### src/rtl/opcol_pkg.sv
// Shared types and helpers for the operand collector.
package opcol_pkg;

   typedef enum logic {COLLECT = 1'b0, WAIT_DS = 1'b1} state_e;

   // Beat-counter width: never narrower than one bit, even for a single beat.
   function automatic int cnt_w(input int total);
      return (total <= 2) ? 1 : $clog2(total);
   endfunction

endpackage

### src/rtl/operand_collector_if.sv
// Beat bus, downstream launch and status signals of the operand collector.
interface operand_collector_if import opcol_pkg::*; #(
   parameter int BUS_W   = 8,
   parameter int OP_W    = 16,
   parameter int NUM_OPS = 2
);
   localparam int CNT_W = cnt_w(NUM_OPS * (OP_W / BUS_W));

   logic                      clear;
   logic                      in_valid;
   logic [BUS_W-1:0]          in_data;
   logic                      in_ready;
   logic                      ds_ready;
   logic                      start;
   logic [NUM_OPS*OP_W-1:0]   ops_out;
   logic                      busy;
   logic [CNT_W-1:0]          beat_idx;
   logic                      zero_err;

   modport master (output clear, in_valid, in_data, ds_ready,
                   input  in_ready, start, ops_out, busy, beat_idx, zero_err);
   modport slave  (input  clear, in_valid, in_data, ds_ready,
                   output in_ready, start, ops_out, busy, beat_idx, zero_err);
endinterface

### src/rtl/opcol_beat_counter.sv
// Modulo-MAX beat counter; clr wins over en, wraps to 0 after the last beat.
module opcol_beat_counter #(
   parameter int MAX = 4,
   parameter int W   = 2
) (
   input  logic         clk,
   input  logic         reset_n,
   input  logic         clr,
   input  logic         en,
   output logic [W-1:0] cnt,
   output logic         last
);
   logic [W-1:0] cnt_q, cnt_d;

   assign last = (cnt_q == W'(MAX - 1));
   assign cnt  = cnt_q;

   always_comb begin
      cnt_d = cnt_q;
      if (clr)     cnt_d = '0;
      else if (en) cnt_d = last ? '0 : cnt_q + W'(1);
   end

   always_ff @(posedge clk or negedge reset_n)
      if (!reset_n) cnt_q <= '0;
      else          cnt_q <= cnt_d;

endmodule

### src/rtl/operand_collector.sv
// Collects NUM_OPS operands MSB beat first, then launches them with a start pulse.
// Optional divisor-zero rejection is compiled in with OPCOL_ZERO_CHECK_EN.
module operand_collector import opcol_pkg::*; #(
   parameter int BUS_W   = 8,
   parameter int OP_W    = 16,
   parameter int NUM_OPS = 2
) (
   input logic                 clk,
   input logic                 reset_n,
   operand_collector_if.slave  bus
);
   localparam int BPO   = OP_W / BUS_W;
   localparam int TOTAL = NUM_OPS * BPO;
   localparam int CNT_W = cnt_w(TOTAL);

   state_e                         state_q, state_d;
   logic [TOTAL-1:0][BUS_W-1:0]    stage_q, stage_d;
   logic [NUM_OPS*OP_W-1:0]        ops_q, ops_d;
   logic                           start_q, start_d;
   logic [CNT_W-1:0]               cnt, widx;
   logic                           last, in_ready, accept, launch, div_zero;

   opcol_beat_counter #(.MAX(TOTAL), .W(CNT_W)) u_cnt (
      .clk(clk), .reset_n(reset_n), .clr(bus.clear), .en(accept),
      .cnt(cnt), .last(last)
   );

   always_ff @(posedge clk or negedge reset_n)
      if (!reset_n) state_q <= COLLECT;
      else          state_q <= state_d;

   always_comb begin
      state_d = state_q;
      unique case (state_q)
         COLLECT: if (accept && last) state_d = WAIT_DS;
         WAIT_DS: if (bus.clear || div_zero || bus.ds_ready) state_d = COLLECT;
         default: state_d = COLLECT;
      endcase
   end

   always_comb begin
      in_ready = (state_q == COLLECT);
      accept   = in_ready && bus.in_valid && !bus.clear;
      launch   = (state_q == WAIT_DS) && !bus.clear && bus.ds_ready && !div_zero;
   end

   // Beat k lands in word (k/BPO)*BPO + BPO-1-(k%BPO): first beat of an operand is its MSB.
   always_comb begin
      widx    = CNT_W'((int'(cnt) / BPO) * BPO + (BPO - 1) - (int'(cnt) % BPO));
      stage_d = stage_q;
      ops_d   = ops_q;
      start_d = launch;
      if (accept) stage_d[widx] = bus.in_data;
      if (launch) ops_d = stage_q;
   end

   always_ff @(posedge clk or negedge reset_n)
      if (!reset_n) begin
         stage_q <= '0;
         ops_q   <= '0;
         start_q <= 1'b0;
      end else begin
         stage_q <= stage_d;
         ops_q   <= ops_d;
         start_q <= start_d;
      end

`ifdef OPCOL_ZERO_CHECK_EN
   logic zerr_q;
   assign div_zero = (stage_q[TOTAL-1 -: BPO] == '0);
   always_ff @(posedge clk or negedge reset_n)
      if (!reset_n) zerr_q <= 1'b0;
      else          zerr_q <= (state_q == WAIT_DS) && !bus.clear && div_zero;
   assign bus.zero_err = zerr_q;
`else
   assign div_zero     = 1'b0;
   assign bus.zero_err = 1'b0;
`endif

   assign bus.in_ready = in_ready;
   assign bus.start    = start_q;
   assign bus.ops_out  = ops_q;
   assign bus.busy     = (state_q == WAIT_DS) || (cnt != '0);
   assign bus.beat_idx = cnt;

endmodule

### src/flat_wrapper.sv
// flat-port wrapper written by rule: the top's interface ports become plain ports
module operand_collector_flat import opcol_pkg::*;
#(
   parameter int BUS_W   = 8,
   parameter int OP_W    = 16,
   parameter int NUM_OPS = 2
)
  (clk, reset_n, bus_clear, bus_in_valid, bus_in_data, bus_ds_ready, bus_in_ready, bus_start, bus_ops_out, bus_busy, bus_beat_idx, bus_zero_err);
  operand_collector_if #(.BUS_W(BUS_W), .OP_W(OP_W), .NUM_OPS(NUM_OPS)) bus_i ();
  input logic clk;
  input logic reset_n;
  input wire logic [$bits(bus_i.clear)-1:0] bus_clear;
  input wire logic [$bits(bus_i.in_valid)-1:0] bus_in_valid;
  input wire logic [$bits(bus_i.in_data)-1:0] bus_in_data;
  input wire logic [$bits(bus_i.ds_ready)-1:0] bus_ds_ready;
  output wire logic [$bits(bus_i.in_ready)-1:0] bus_in_ready;
  output wire logic [$bits(bus_i.start)-1:0] bus_start;
  output wire logic [$bits(bus_i.ops_out)-1:0] bus_ops_out;
  output wire logic [$bits(bus_i.busy)-1:0] bus_busy;
  output wire logic [$bits(bus_i.beat_idx)-1:0] bus_beat_idx;
  output wire logic [$bits(bus_i.zero_err)-1:0] bus_zero_err;
  assign bus_i.clear = bus_clear;
  assign bus_i.in_valid = bus_in_valid;
  assign bus_i.in_data = bus_in_data;
  assign bus_i.ds_ready = bus_ds_ready;
  assign bus_in_ready = bus_i.in_ready;
  assign bus_start = bus_i.start;
  assign bus_ops_out = bus_i.ops_out;
  assign bus_busy = bus_i.busy;
  assign bus_beat_idx = bus_i.beat_idx;
  assign bus_zero_err = bus_i.zero_err;
  operand_collector #(.BUS_W(BUS_W), .OP_W(OP_W), .NUM_OPS(NUM_OPS)) u_core (.clk(clk), .reset_n(reset_n), .bus(bus_i));
endmodule
### config.mk
export PLATFORM = asap7
export DESIGN_NAME = operand_collector_flat
export DESIGN_NICKNAME = d
export VERILOG_FILES = /design/src/rtl/opcol_pkg.sv /design/src/rtl/operand_collector_if.sv /design/src/rtl/opcol_beat_counter.sv /design/src/rtl/operand_collector.sv /design/src/flat_wrapper.sv
export SDC_FILE = /design/constraint.sdc
export NUM_CORES = 1
export LEC_CHECK = 0
export ABC_CLOCK_PERIOD_IN_PS = 320
export BUFFER_PORTS_ARGS = -buffer_cell BUFx4_ASAP7_75t_R
export CORE_MARGIN = 1.2
export CORE_UTILIZATION = 55
export CORNER = TC
export DETAILED_ROUTE_END_ITERATION = 10
export GPL_TIMING_DRIVEN = 1
export PLACE_DENSITY = 0.79
export SYNTH_ARGS = -nofsm -noshare
export SYNTH_HDL_FRONTEND = slang
export SYNTH_SLANG_ARGS = --single-unit
export TNS_END_PERCENT = 30
### constraint.sdc
# times in ps, capacitances in fF
create_clock -name clk -period 320 [get_ports clk]
set_clock_uncertainty 20 [all_clocks]
set_input_delay 48 -clock clk [delete_from_list [all_inputs] [get_ports clk]]
set_output_delay 48 -clock clk [all_outputs]
set_load 1 [all_outputs]
### asap7_excerpts/config.mk
# Some lines of asap7/config.mk
# The design's config.mk overrides what is set with ?=.
export DONT_USE_CELLS          = *x1p*_ASAP7* *xp*_ASAP7*
export DONT_USE_CELLS          += SDF* ICG*
export IO_PLACER_H             ?= M4
export IO_PLACER_V             ?= M5
export MIN_ROUTING_LAYER       ?= M2
export MIN_CLK_ROUTING_LAYER   ?= M4
export MAX_ROUTING_LAYER       ?= M7
### asap7_excerpts/tech.lef
# Some lines of asap7/lef/asap7_tech_1x_201209.lef
LAYER M2
  TYPE ROUTING ;
  DIRECTION HORIZONTAL ;
  WIDTH 0.018 ;
  PITCH 0.045 0.036 ;
END M2
LAYER M3
  TYPE ROUTING ;
  DIRECTION VERTICAL ;
  PITCH 0.036 ;
  WIDTH 0.018 ;
END M3
LAYER M4
  TYPE ROUTING ;
  DIRECTION HORIZONTAL ;
  PITCH 0.048 ;
  WIDTH 0.024 ;
END M4
LAYER M5
  TYPE ROUTING ;
  DIRECTION VERTICAL ;
  PITCH 0.048 ;
  WIDTH 0.024 ;
END M5
LAYER M6
  TYPE ROUTING ;
  DIRECTION HORIZONTAL ;
  PITCH 0.064 ;
  WIDTH 0.032 ;
END M6
LAYER M7
  TYPE ROUTING ;
  DIRECTION VERTICAL ;
  PITCH 0.064 ;
  WIDTH 0.032 ;
  TYPE ROUTING ;
  DIRECTION VERTICAL ;
END M7
# Some lines of asap7/lef/asap7sc7p5t_28_R_1x_220121a.lef
SITE asap7sc7p5t
  CLASS CORE ;
  SIZE 0.054 BY 0.270 ;
END asap7sc7p5t
### asap7_excerpts/setRC.tcl
# Some lines of asap7/setRC.tcl
# Resistance in kohm and capacitance in fF, per um of wire. Final timing uses extracted values instead.
set_layer_rc -layer M2 -resistance 4.62311E-02 -capacitance 1.84542E-01
set_layer_rc -layer M3 -resistance 3.63251E-02 -capacitance 1.53955E-01
set_layer_rc -layer M4 -resistance 2.03083E-02 -capacitance 1.89434E-01
set_layer_rc -layer M5 -resistance 1.93005E-02 -capacitance 1.71593E-01
set_layer_rc -layer M6 -resistance 1.18619E-02 -capacitance 1.76146E-01
set_layer_rc -layer M7 -resistance 1.25311E-02 -capacitance 1.47030E-01
set_wire_rc -signal -resistance 3.23151E-02 -capacitance 1.73323E-01
set_wire_rc -clock -resistance 5.13971E-02 -capacitance 1.44549E-01
### asap7_excerpts/cells.lib
/* Parts of the Liberty data used for synthesis and timing (excerpt, values as in the source).
   Cells: for some kinds of gate, the type with the most instances after synthesis of run 1. It also
   covers part of the worst setup path after layout of run 1. Delay tables are given for some arcs
   of that path, cut to the rows and columns near its slews and loads. All files have the units and
   conditions of the first. Other cells, attributes and tables are omitted. */
/* asap7/lib/NLDM/asap7sc7p5t_INVBUF_RVT_TT_nldm_220122.lib.gz */
library (asap7sc7p5t_INVBUF_RVT_TT_nldm_211120) {
  delay_model : table_lookup;
  capacitive_load_unit (1,ff);
  leakage_power_unit : "1pW";
  time_unit : "1ps";
  voltage_unit : "1V";
  input_threshold_pct_fall : 50;
  input_threshold_pct_rise : 50;
  nom_temperature : 25;
  nom_voltage : 0.7;
  output_threshold_pct_fall : 50;
  output_threshold_pct_rise : 50;
  slew_lower_threshold_pct_fall : 10;
  slew_lower_threshold_pct_rise : 10;
  slew_upper_threshold_pct_fall : 90;
  slew_upper_threshold_pct_rise : 90;
  operating_conditions (PVT_0P7V_25C) {
    process : 1;
    temperature : 25;
    voltage : 0.7;
  }
  lu_table_template (delay_template_7x7_x1) {
    variable_1 : input_net_transition;
    variable_2 : total_output_net_capacitance;
  }
  cell (BUFx3_ASAP7_75t_R) {
    area : 0.08748;
    leakage_power () {
      value : 204.636;
    }
    pin (Y) {
      direction : output;
      function : "A";
    }
    pin (A) {
      direction : input;
      capacitance : 0.62959;
      rise_capacitance : 0.62959;
      fall_capacitance : 0.629566;
    }
  }
  cell (BUFx6f_ASAP7_75t_R) {
    area : 0.1458;
    pin (Y) {
      direction : output;
      function : "A";
      timing () {
        related_pin : "A";
        timing_sense : positive_unate;
        timing_type : combinational;
        cell_rise (delay_template_7x7_x1) {
          index_1 ("10, 20");
          index_2 ("23.04, 46.08, 92.16");
          values ( \
            "31.0416, 46.5694, 77.4367", \
            "34.3126, 49.7557, 80.5637" \
          );
        }
      }
    }
    pin (A) {
      direction : input;
      capacitance : 1.20287;
      rise_capacitance : 1.20169;
      fall_capacitance : 1.20287;
    }
  }
  cell (INVx1_ASAP7_75t_R) {
    area : 0.04374;
    leakage_power () {
      value : 51.1588;
    }
    pin (Y) {
      direction : output;
      function : "!A";
    }
    pin (A) {
      direction : input;
      capacitance : 0.619928;
      rise_capacitance : 0.619928;
      fall_capacitance : 0.619647;
    }
  }
  cell (INVx2_ASAP7_75t_R) {
    area : 0.05832;
    pin (Y) {
      direction : output;
      function : "!A";
      timing () {
        related_pin : "A";
        timing_sense : negative_unate;
        timing_type : combinational;
        cell_rise (delay_template_7x7_x1) {
          index_1 ("20, 40, 80");
          index_2 ("1.44, 2.88");
          values ( \
            "11.0707, 14.8192", \
            "14.8689, 20.0835", \
            "20.0249, 27.2426" \
          );
        }
      }
    }
    pin (A) {
      direction : input;
      capacitance : 1.19281;
      rise_capacitance : 1.19281;
      fall_capacitance : 1.19161;
    }
  }
}
/* asap7/lib/NLDM/asap7sc7p5t_OA_RVT_TT_nldm_211120.lib.gz */
library (asap7sc7p5t_OA_RVT_TT_nldm_211120) {
  cell (OA21x2_ASAP7_75t_R) {
    area : 0.10206;
    leakage_power () {
      value : 177.822;
    }
    pin (Y) {
      direction : output;
      function : "(A1 * B) + (A2 * B)";
    }
    pin (A1) {
      direction : input;
      capacitance : 0.554684;
      rise_capacitance : 0.547145;
      fall_capacitance : 0.554684;
    }
    pin (A2) {
      direction : input;
      capacitance : 0.584891;
      rise_capacitance : 0.583924;
      fall_capacitance : 0.584891;
    }
    pin (B) {
      direction : input;
      capacitance : 0.572654;
      rise_capacitance : 0.572654;
      fall_capacitance : 0.565111;
    }
  }
}
/* asap7/lib/NLDM/asap7sc7p5t_SEQ_RVT_TT_nldm_220123.lib */
library (asap7sc7p5t_SEQ_RVT_TT_nldm_220123) {
  lu_table_template (delay_template_7x7) {
    variable_1 : input_net_transition;
    variable_2 : total_output_net_capacitance;
  }
  cell (DFFASRHQNx1_ASAP7_75t_R) {
    area : 0.37908;
    leakage_power () {
      value : 288.555;
    }
    pin (QN) {
      direction : output;
      function : "IQN";
      timing () {
        related_pin : "CLK";
        timing_sense : non_unate;
        timing_type : rising_edge;
        cell_fall (delay_template_7x7) {
          index_1 ("10, 20, 40");
          index_2 ("5.76, 11.52");
          values ( \
            "82.3745, 103.994", \
            "85.7377, 107.359", \
            "91.4094, 113.046" \
          );
        }
      }
    }
    pin (CLK) {
      direction : input;
      capacitance : 0.462899;
      rise_capacitance : 0.462899;
      fall_capacitance : 0.461096;
    }
    pin (D) {
      direction : input;
      capacitance : 0.561679;
      rise_capacitance : 0.561679;
      fall_capacitance : 0.558755;
    }
    pin (RESETN) {
      direction : input;
      capacitance : 0.73979;
      rise_capacitance : 0.73979;
      fall_capacitance : 0.737324;
    }
    pin (SETN) {
      direction : input;
      capacitance : 1.07945;
      rise_capacitance : 1.07724;
      fall_capacitance : 1.07945;
    }
    ff (IQN,IQNN) {
      clear : "!SETN";
      clocked_on : "CLK";
      next_state : "!D";
      preset : "!RESETN";
    }
  }
}
/* asap7/lib/NLDM/asap7sc7p5t_SIMPLE_RVT_TT_nldm_211120.lib.gz */
library (asap7sc7p5t_SIMPLE_RVT_TT_nldm_211120) {
  lu_table_template (delay_template_7x7_x1) {
    variable_1 : input_net_transition;
    variable_2 : total_output_net_capacitance;
  }
  cell (AND3x1_ASAP7_75t_R) {
    area : 0.08748;
    pin (Y) {
      direction : output;
      function : "(A * B * C)";
      timing () {
        related_pin : "A";
        timing_sense : positive_unate;
        timing_type : combinational;
        cell_rise (delay_template_7x7_x1) {
          index_1 ("20, 40");
          index_2 ("0.72, 1.44");
          values ( \
            "26.0651, 29.7847", \
            "30.938, 34.7693" \
          );
        }
      }
    }
    pin (A) {
      direction : input;
      capacitance : 0.589755;
      rise_capacitance : 0.589102;
      fall_capacitance : 0.589755;
    }
    pin (B) {
      direction : input;
      capacitance : 0.553015;
      rise_capacitance : 0.553015;
      fall_capacitance : 0.541101;
    }
    pin (C) {
      direction : input;
      capacitance : 0.55229;
      rise_capacitance : 0.55229;
      fall_capacitance : 0.539277;
    }
  }
  cell (NAND2x1_ASAP7_75t_R) {
    area : 0.08748;
    leakage_power () {
      value : 91.2355;
    }
    pin (Y) {
      direction : output;
      function : "(!A) + (!B)";
    }
    pin (A) {
      direction : input;
      capacitance : 0.990183;
      rise_capacitance : 0.990183;
      fall_capacitance : 0.953971;
    }
    pin (B) {
      direction : input;
      capacitance : 0.990331;
      rise_capacitance : 0.988843;
      fall_capacitance : 0.990331;
    }
  }
}
# Word-level counts from Yosys, hierarchy flattened
# Index checks and enable logic that the tools add are counted.
[op_classes]
n_mux = 9
add_sub_neg = 3
n_eq_ne = 1
n_lt_le_gt_ge = 2
n_reduce_logical = 11
bitwise_logic = 1
[ops]
columns = ["operator", "n"]
rows = [
  ["32-bit bitwise mux", 1],
  ["8-bit demux with 2-bit select", 1],
  ["8-bit two-way mux", 1],
  ["1-bit logical AND", 6],
  ["2-bit two-way mux", 3],
  ["2-bit by 1-bit adder with 2-bit output (second input constant)", 2],
  ["2-bit nonzero test", 2],
  ["2-bit by 3-bit less-than comparator with 1-bit output (second input constant)", 1],
  ["2-bit == test (second input constant)", 1],
  ["2-bit by 1-bit greater-or-equal comparator with 1-bit output (second input constant)", 1],
  ["1-bit logical OR", 2],
  ["1-bit two-way mux", 2],
  ["1-bit one-hot mux with 2 select lines", 1],
  ["2-bit subtractor", 1],
  ["1-bit zero test", 1],
  ["1-bit NOT", 1],
]
[word_totals]
elab_cells = 35
register_bits = 68
inputBits = 13
out_inout_bits = 38

# Longest topological paths before layout
# Gate-level depths: netlist of run 1.
[depth]
word_depth = 7
ltp_mapped = 6
ltp_nobuf = 4

# Hierarchy
# From an unflattened synthesis of run 1, not the netlist that was laid out.
[hier_totals]
cells_unflattened = 318
area_unflattened_um2 = 48.056
[by_module_without_submodules]
columns = ["mod", "n_inst", "seq_area_each_um2", "area_per_inst_um2", "cells_each"]
rows = [
  ["operand_collector", 1, 25.019, 46.466, 306],
  ["opcol_beat_counter", 1, 0.758, 1.589, 12],
]

# Least setup slack after synthesis of run 1
# OpenSTA, ideal clock, no wires.
[synth_timing]
kind = "flip-flop to flip-flop"
start = "register u_core.state_q"
end = "register u_core.stage_q[5] in the netlist's numbering"
arrival_time_ps = 216.3
path_slack_ps = 64.9
setup_time_ps = 18.8
path_stages_with_launch = 7
path_buffers = 2
period_less_slack_ps = 255.1
t_required_ps = 281.2
cell_sequence = "DFFASRHQNx1 > NAND2x1 > OR4x1 > BUFx3 > BUFx6f > NAND2x1 > OA21x2"
[synth_via]
elab_chain_len = 3
[synth_lines]
columns = ["item", "line_no", "source"]
rows = [
  ["start: declaration", "operand_collector.sv:16", "state_e state_q, state_d;"],
  ["start signal: assignment", "operand_collector.sv:30", "else state_q <= state_d;"],
  ["1-bit NOT", "operand_collector.sv:42", "in_ready = (state_q == COLLECT);"],
  ["1-bit logical AND (2 in a row)", "operand_collector.sv:43", "accept = in_ready && bus.in_valid && !bus.clear;"],
  ["end signal: assignment", "operand_collector.sv:63", "stage_q <= stage_d;"],
  ["end: declaration", "operand_collector.sv:17", "logic [TOTAL-1:0][BUS_W-1:0] stage_q, stage_d;"],
]
# Every way passes these cells.
# A chain may end at the register's enable or synchronous reset.

# Worst setup path after layout of run 1
[layout_timing]
start = "register u_core.state_q"
end = "register u_core.ops_q[9], in the netlist u_core.bus.ops_out[9]"
[layout_via]
elab_chain_len = 2
[layout_lines]
columns = ["item", "line_no", "source"]
rows = [
  ["1-bit logical AND (2 in a row)", "operand_collector.sv:44", "launch = (state_q == WAIT_DS) && !bus.clear && bus.ds_ready && !div_zero;"],
  ["end signal: assignment", "operand_collector.sv:64", "ops_q <= ops_d;"],
  ["end: declaration", "operand_collector.sv:18", "logic [NUM_OPS*OP_W-1:0] ops_q, ops_d;"],
]
# Every way passes these cells.

# Cells and area after synthesis of run 1, for the excerpt's cell types
[synth_cell_usage]
columns = ["cell", "n", "total_area_um2"]
rows = [
  ["DFFASRHQNx1", 68, 25.777],
  ["NAND2x1", 66, 5.774],
  ["OA21x2", 64, 6.532],
  ["INVx1", 36, 1.575],
  ["BUFx3", 6, 0.525],
  ["BUFx6f", 5, 0.729],
  ["AND3x1", 4, 0.350],
  ["INVx2", 2, 0.117],
  ["types not in the excerpt (11)", 17, 1.677],
  ["total", 268, 43.055],
]

# Cell delays on the worst setup path of the routed design of run 1
# With extracted wires. A load is pins plus wire; the timer also models wire resistance, so a delay can differ from the table's value at that load.
[layout_path_start]
kind = "flip-flop to flip-flop"
launch_clk_at_ps = 59.9
[layout_arcs]
columns = ["cell", "arc", "edge_in_out", "input_wire_delay_ps", "input_transition_ps", "load_fF", "cell_delay_ps"]
rows = [
  ["DFFASRHQNx1", "CLK to QN", "rise to fall", 0.0, 29.0, 5.94, 88.6],
  ["INVx2", "A to Y", "fall to rise", 0.3, 59.4, 2.84, 23.3],
  ["AND3x1", "A to Y", "rise to rise", 0.3, 27.1, 1.39, 31.2],
  ["BUFx6f", "A to Y", "rise to rise", 0.1, 18.7, 56.91, 36.3],
  ["OA21x2", "A2 to Y", "rise to rise", 42.4, 157.6, 0.64, 44.5],
]
[layout_capture]
arrival_time_ps = 327.1
t_required_ps = 343.4
path_slack_ps = 16.3

==> results of run 1 <==
power breakdown:
group / internal (mW) / switching [mW]
clock network: 0.0762 / 0.0815
logic: 0.109 / 0.0663
registers: 0.288 / 0.0371
routing by layer:
layer | track usage, % | vias up | part of all wire (%)
M7 | 0 | - | 0
M3 | 13.78 | 171 | 49
M5 | 3.493 | 0 | 4.8
M2 | 15.81 | 1486 | 37
M1 | - | 1017 | -
M4 | 2.473 | 36 | 9.8
M6 | 0 | 0 | 0
kinds of logic (layout without fill, tap and decap cells):
family                    after synthesis  count (layout)  share of synthesized area [%]
and+or+nand+nor                        77              77                          15.85
DFF                                    68              68                          59.87
AOI/OAI and AO/OA                      65              65                          15.37
buffers and inverters                  55             120                          8.331
other                                   2              69                         0.2032
xor gates and xnor gates                1               1                         0.3725
sequential cells by signal (all words and copies together), names as in the netlist:
signal              count
u_core.bus.ops_out     32
u_core.bus.start        1
u_core.stage_q         32
u_core.state_q          1
u_core.u_cnt.cnt        2
synth_stat cells (all sizes together):
library cell  number  area (sq um)
DFFASRHQN         68         25.78
NAND2             66         5.774
OA21              64         6.532
INV               39         1.779
BUF               16         1.808
AND3               4        0.3499
OR3                2        0.1750
OR4                2        0.2041
OR5                2        0.2333
AND2               1       0.08748
AO21               1       0.08748
TIEHI              1       0.04374
TIELO              1       0.04374
XNOR2              1        0.1604
per-stage QoR:
step / power [mW] / setup WS, ps / cells / hold slack (ps)
2_1_floorplan: 0.4432 / 64.95 / 335 / 6.837
3_3_place_gp: 0.5031 / 56.09 / 437 / 51.92
3_5_place_dp: 0.5058 / 47.78 / 437 / 51.65
4_1_cts: 0.6608 / 32.68 / 464 / 6.131
5_1_grt: 0.6807 / 21.43 / 464 / 2.979
6_report: 0.6584 / 16.25 / 464 / 2.191
path summary, 6_finish.rpt:
kind / cells past startpoint / endpoint / startpoint / slack [ps]
setup / recovery: 4 / u_core.bus.ops_out[9]$_DFFE_PN0P_ / u_core.state_q$_DFF_PN0_ / 16
hold / removal: 2 / u_core.bus.ops_out[18]$_DFFE_PN0P_ / reset_n / 2
setup reg to reg: 4 / u_core.bus.ops_out[9]$_DFFE_PN0P_ / u_core.state_q$_DFF_PN0_ / 16
hold reg to reg: 2 / u_core.bus.ops_out[28]$_DFFE_PN0P_ / u_core.stage_q[28]$_DFFE_PN0P_ / 46
max in group asynchronous: 2 / u_core.stage_q[27]$_DFFE_PN0P_ / reset_n / 224
min in group clk: 3 / u_core.u_cnt.cnt[0]$_DFFE_PN0P_ / bus_in_valid / 9
worst max-delay path, stage by stage (launching register included):
cell	delay, ps
DFFASRHQNx1	89
INVx2	23
AND3x1	31
BUFx6f	36
OA21x2	45
cells in the final DEF, fill, tap and decap left out, types with 2 or more instances in the layout:
cell         instances
BUFx3                3
OR5x1                2
BUFx6f               2
OA21x2              64
INVx2                2
OR3x1                2
BUFx10               3
INVx1               36
AND3x1               4
NAND2x1             66
TIEHIx1             68
BUFx2               24
OR4x1                2
BUFx4               49
DFFASRHQNx1         68
what timing repair did:
item	in CTS	in global routing
setup endpoints to repair	0	0
hold endpoints to repair	89	0
setup buffers	0	0
hold buffers	12	0
cell type report:
| type | instances | area (sq um) |
|---|---|---|
| repair buffers | 66 | 6.430 |
| tie cells | 69 | 3.018 |
| clock buffers | 15 | 1.487 |
| inverters | 39 | 1.779 |
| well taps | 64 | 1.866 |
| multi-input cells | 143 | 13.60 |
| fillers | 397 | 22.09 |
| flip-flops and latches | 68 | 25.78 |
==> run summary, run 1 <==
Routed wire length on M4 - 68 microns
Average size of a mapped cell - 0.1607 sq um
Max Freq - 3.292 GHz
FP Rows - 32
Crit path time final - 303.7 ps
Synth warnings - 1
Max-slew headroom - 47.02%
Max-Cap Viols - 0
Core ar. - 76.05 sq um
Ant diodes - 0
M2 wire length - 254 microns
First-pass GRT wire length - 1.151 mm
Unrepaired setup endpoints after global routing - false
Number of global-route vias before repair - 2429
Routability cong. - 0.5320
Syn Std Cell Area - 43.06 sq um
TNS Setup - 0 ps
DR WL/cell - 1.496 microns
Gr ovfl total - 0
Worst EP required - 343 ps
Largest net degree at the start of global routing - 69
Starting DRT DRC Count - 102
FF+latch count, synth - 68
Die width - 11.25 microns
Post-cts resize count - 0
Clock buffer depth - 2
Pwr dens - 12200 mW/mm^2
CTS buffer count - 9
Setup Viol. Count Final - 0
Final HPWL DP - 479.4 microns
Layout Nets - 409
Worst-Margin Slew - 169.5 ps
Sequential fraction of the synthesis area - 59.87%
Final Util - 70.95%
Max-slew violation count - 0
Critical path startpoint category - flip-flop
Hold Path Class - input port to async pin
Die ar. - 126.5 sq um
I/O pin cnt - 51
Starting Density - 56.61%
Area Overhead vs Synth - 25.33%
Die Span Y - 11.25 microns
Share of layout cells above drive strength 1 - 37.50%
H-tree depth - 3
VDD IR max - 2.637 mV
Setup crit end kind - flip-flop
Global Route Usage Sum - 7.187%
Cells after synthesis - 268
Maximum fanout along the worst path - 65
P_leak - 37.72 nW
DRC viols - 0
DRT antenna net count - 0
Drt total wl - 694 microns
Run status - completed
Clk slew on worst S/H paths - 32 ps
Synth cell types - 19
CP Class - flip-flop to flip-flop
Post-route cell area - 53.96 sq um
Period utilization - 94.92%
Root buf cell - BUFx2
Vias/cell - 5.841
Final number of hold-violating endpoints - 0
Vias after detailed routing - 2710
CTS tree - built
DRT Pass-1 Iters - 2
Placed instance area - 51.60 sq um
Clock sink count - 68
CP Data Arrival Time - 327 ps
Clk Latency, worst-skew pair - 62 ps
Input/output buffers - 49
M3 Wirelength - 337 microns
Note: power is estimated with default switching activity, not from simulation.
==> run 2, diff against run 1 <==
- RECOVER_POWER: unset -> 50
==> run summary, run 2 (synthesis results as in run 1) <==
CTS buffer count - 9 (unchanged)
DRT Pass-1 Iters - 2 (unchanged)
Worst EP required - 343 ps (about the same)
Critical path startpoint category - flip-flop
Die ar. - 126.5 sq um (unchanged)
Ant diodes - 0 (unchanged)
Crit-path slowest cell - DFFASRHQNx1
Vias/cell - 5.841 (unchanged)
Crit path buf inv count - 2 (unchanged)
Die width - 11.25 microns (unchanged)
Clk slew on worst S/H paths - 29 ps (-3 ps)
VDD IR max - 2.639 mV (about the same)
I/O pin cnt - 51 (unchanged)
Starting Density - 56.61% (unchanged)
Clk Latency, worst-skew pair - 62 ps (about the same)
FP Rows - 32 (unchanged)
Sw frac - 28.08% (about the same)
Share of layout cells above drive strength 1 - 37.25% (-0.25 points)
Root buf cell - BUFx2
TNS Setup - 0 ps (unchanged)
DR WL/cell - 1.496 microns (unchanged)
Period utilization - 97.79% (+2.9 points)
Routability cong. - 0.5320 (unchanged)
Clock sink count - 68 (unchanged)
Maximum fanout along the worst path - 65 (unchanged)
H-tree depth - 3 (unchanged)
Unrepaired setup endpoints after global routing - false
Die Span Y - 11.25 microns (unchanged)
Comb pwr share - 26.7% (about the same)
Largest net degree at the start of global routing - 69 (unchanged)
CTS tree - built
Vias after detailed routing - 2710 (unchanged)
CP max stage delay - 86 ps (-3 ps)
Setup crit end kind - flip-flop
Hold Path Class - input port to flip-flop
Setup Viol. Count Final - 0 (unchanged)
Non-filler cells in the finished layout - 464 (unchanged)
Clk pwr share - 23.9% (about the same)
Worst-path cell chain - INVx1 -> AND3x1 -> BUFx6f -> OA21x2
Max-slew violation count - 0 (unchanged)
Worst-Margin Slew - 296.5 ps (+127.0 ps)
CP Class - flip-flop to flip-flop
Gr ovfl total - 0 (unchanged)
Flop-to-flop setup slack - 7 ps (-9 ps)
DRC viols - 0 (unchanged)
Input/output buffers - 49 (unchanged)
Starting DRT DRC Count - 102 (unchanged)
Final HPWL DP - 479.4 microns (unchanged)
Run status - completed
P_leak - 37.62 nW (-0.26%)
Final number of hold-violating endpoints - 0 (unchanged)
CP Data Arrival Time - 336 ps (+9 ps)
M3 Wirelength - 337 microns (unchanged)
Post-Place Cells - 437 (unchanged)
Crit path time final - 312.9 ps (+9.191 ps)
Global Route Usage Sum - 7.187% (unchanged)
Hold slack - 8.557 ps (+6.366 ps)
Max Freq - 3.196 GHz (-2.9%)
Sw Pwr - 0.1849 mW (about the same)
Int Pwr - 0.4735 mW (about the same)
Drt total wl - 694 microns (unchanged)
Commonest non-fill, non-tap cells in the layout - DFFASRHQNx1 (68), TIEHIx1 (68), NAND2x1 (66), OA21x2 (64), BUFx4 (48)
DRT antenna net count - 0 (unchanged)
Post-cts resize count - 0 (unchanged)
Area Overhead vs Synth - 25.23% (about the same)
Core ar. - 76.05 sq um (unchanged)
Max-Cap Viols - 0 (unchanged)
Share of power burned in registers - 49.4% (about the same)
Layout Nets - 409 (unchanged)
Post-CTS setup buffer count - 0 (unchanged)
First-pass GRT wire length - 1.151 mm (unchanged)
Clock buffer depth - 2 (unchanged)
CP delay by family, top - flip-flops
Max-slew headroom - 7.329% (-40 points)
Pwr dens - 12210 mW/mm^2 (about the same)
Routed wire length on M4 - 68 microns (unchanged)
M2 wire length - 254 microns (unchanged)
Number of global-route vias before repair - 2429 (unchanged)
## run 2: cell types whose count changed in the layout (fill, tap and decap cells not counted)
cell   change
BUFx2      +1
INVx1      +1
BUFx4      -1
INVx2      -1
## run 2: per-layer routing
metal	vias up	track usage [%]	part of all wire, %
M1	1017	-	-
M2	1486	15.81	37
M3	171	13.78	49
M4	36	2.473	9.8
M5	0	3.493	4.8
M6	0	0	0
M7	-	0	0
## run 2: layout make-up
| cell class | count | area [sq um] |
|---|---|---|
| fill | 397 | 22.13 |
| multi-input combinational | 143 | 13.60 |
| inverter | 39 | 1.764 |
| clock buffer | 15 | 1.487 |
| tie | 69 | 3.018 |
| timing repair buffer | 66 | 6.401 |
| tap | 64 | 1.866 |
| sequential | 68 | 25.78 |
## run 2: path summary, 6_finish.rpt
path,from,endpoint,cells after the start
max,u_core.state_q$_DFF_PN0_,u_core.bus.ops_out[9]$_DFFE_PN0P_,4
min,bus_in_valid,u_core.u_cnt.cnt[0]$_DFFE_PN0P_,3
max reg2reg,u_core.state_q$_DFF_PN0_,u_core.bus.ops_out[9]$_DFFE_PN0P_,4
min reg2reg,u_core.stage_q[28]$_DFFE_PN0P_,u_core.bus.ops_out[28]$_DFFE_PN0P_,2
max in group asynchronous,reset_n,u_core.stage_q[27]$_DFFE_PN0P_,2
min in group asynchronous,reset_n,u_core.bus.ops_out[18]$_DFFE_PN0P_,2
## run 2: per-stage QoR
step	cell area [sq um]	setup WS [ps]	utilization (%)	total power, mW
floorplan	45.99	64.95	-	0.4432
global placement	51.60	56.09	67.85	0.5031
detailed placement	51.60	47.78	67.85	0.5058
CTS	53.96	32.68	70.95	0.6608
global route	53.92	12.03	70.90	0.6808
finish	53.92	7.062	70.90	0.6585
## run 2: power groups by stage
stage | Sequential [mW] | Clock [mW] | Combinational, mW
final | 0.325 | 0.158 | 0.176
after global routing | 0.328 | 0.167 | 0.185
after CTS | 0.325 | 0.159 | 0.177
after detailed placement | 0.332 | 0 | 0.174
after global placement | 0.331 | 0 | 0.172
after floorplan | 0.327 | 0 | 0.116
## run 2: worst min-delay path: cells and delay by family
| kind | cells | cell delay [ps] |
|---|---|---|
| AOI/OAI and AO/OA | 1 | 20 |
| buffers and inverters | 1 | 23 |
| and+or+nand+nor | 1 | 16 |
## run 2: what timing repair did
action                                 in CTS  in global routing
hold buffers                               12                  0
setup endpoints to repair                   0                  0
endpoints found under the hold margin      89                  0
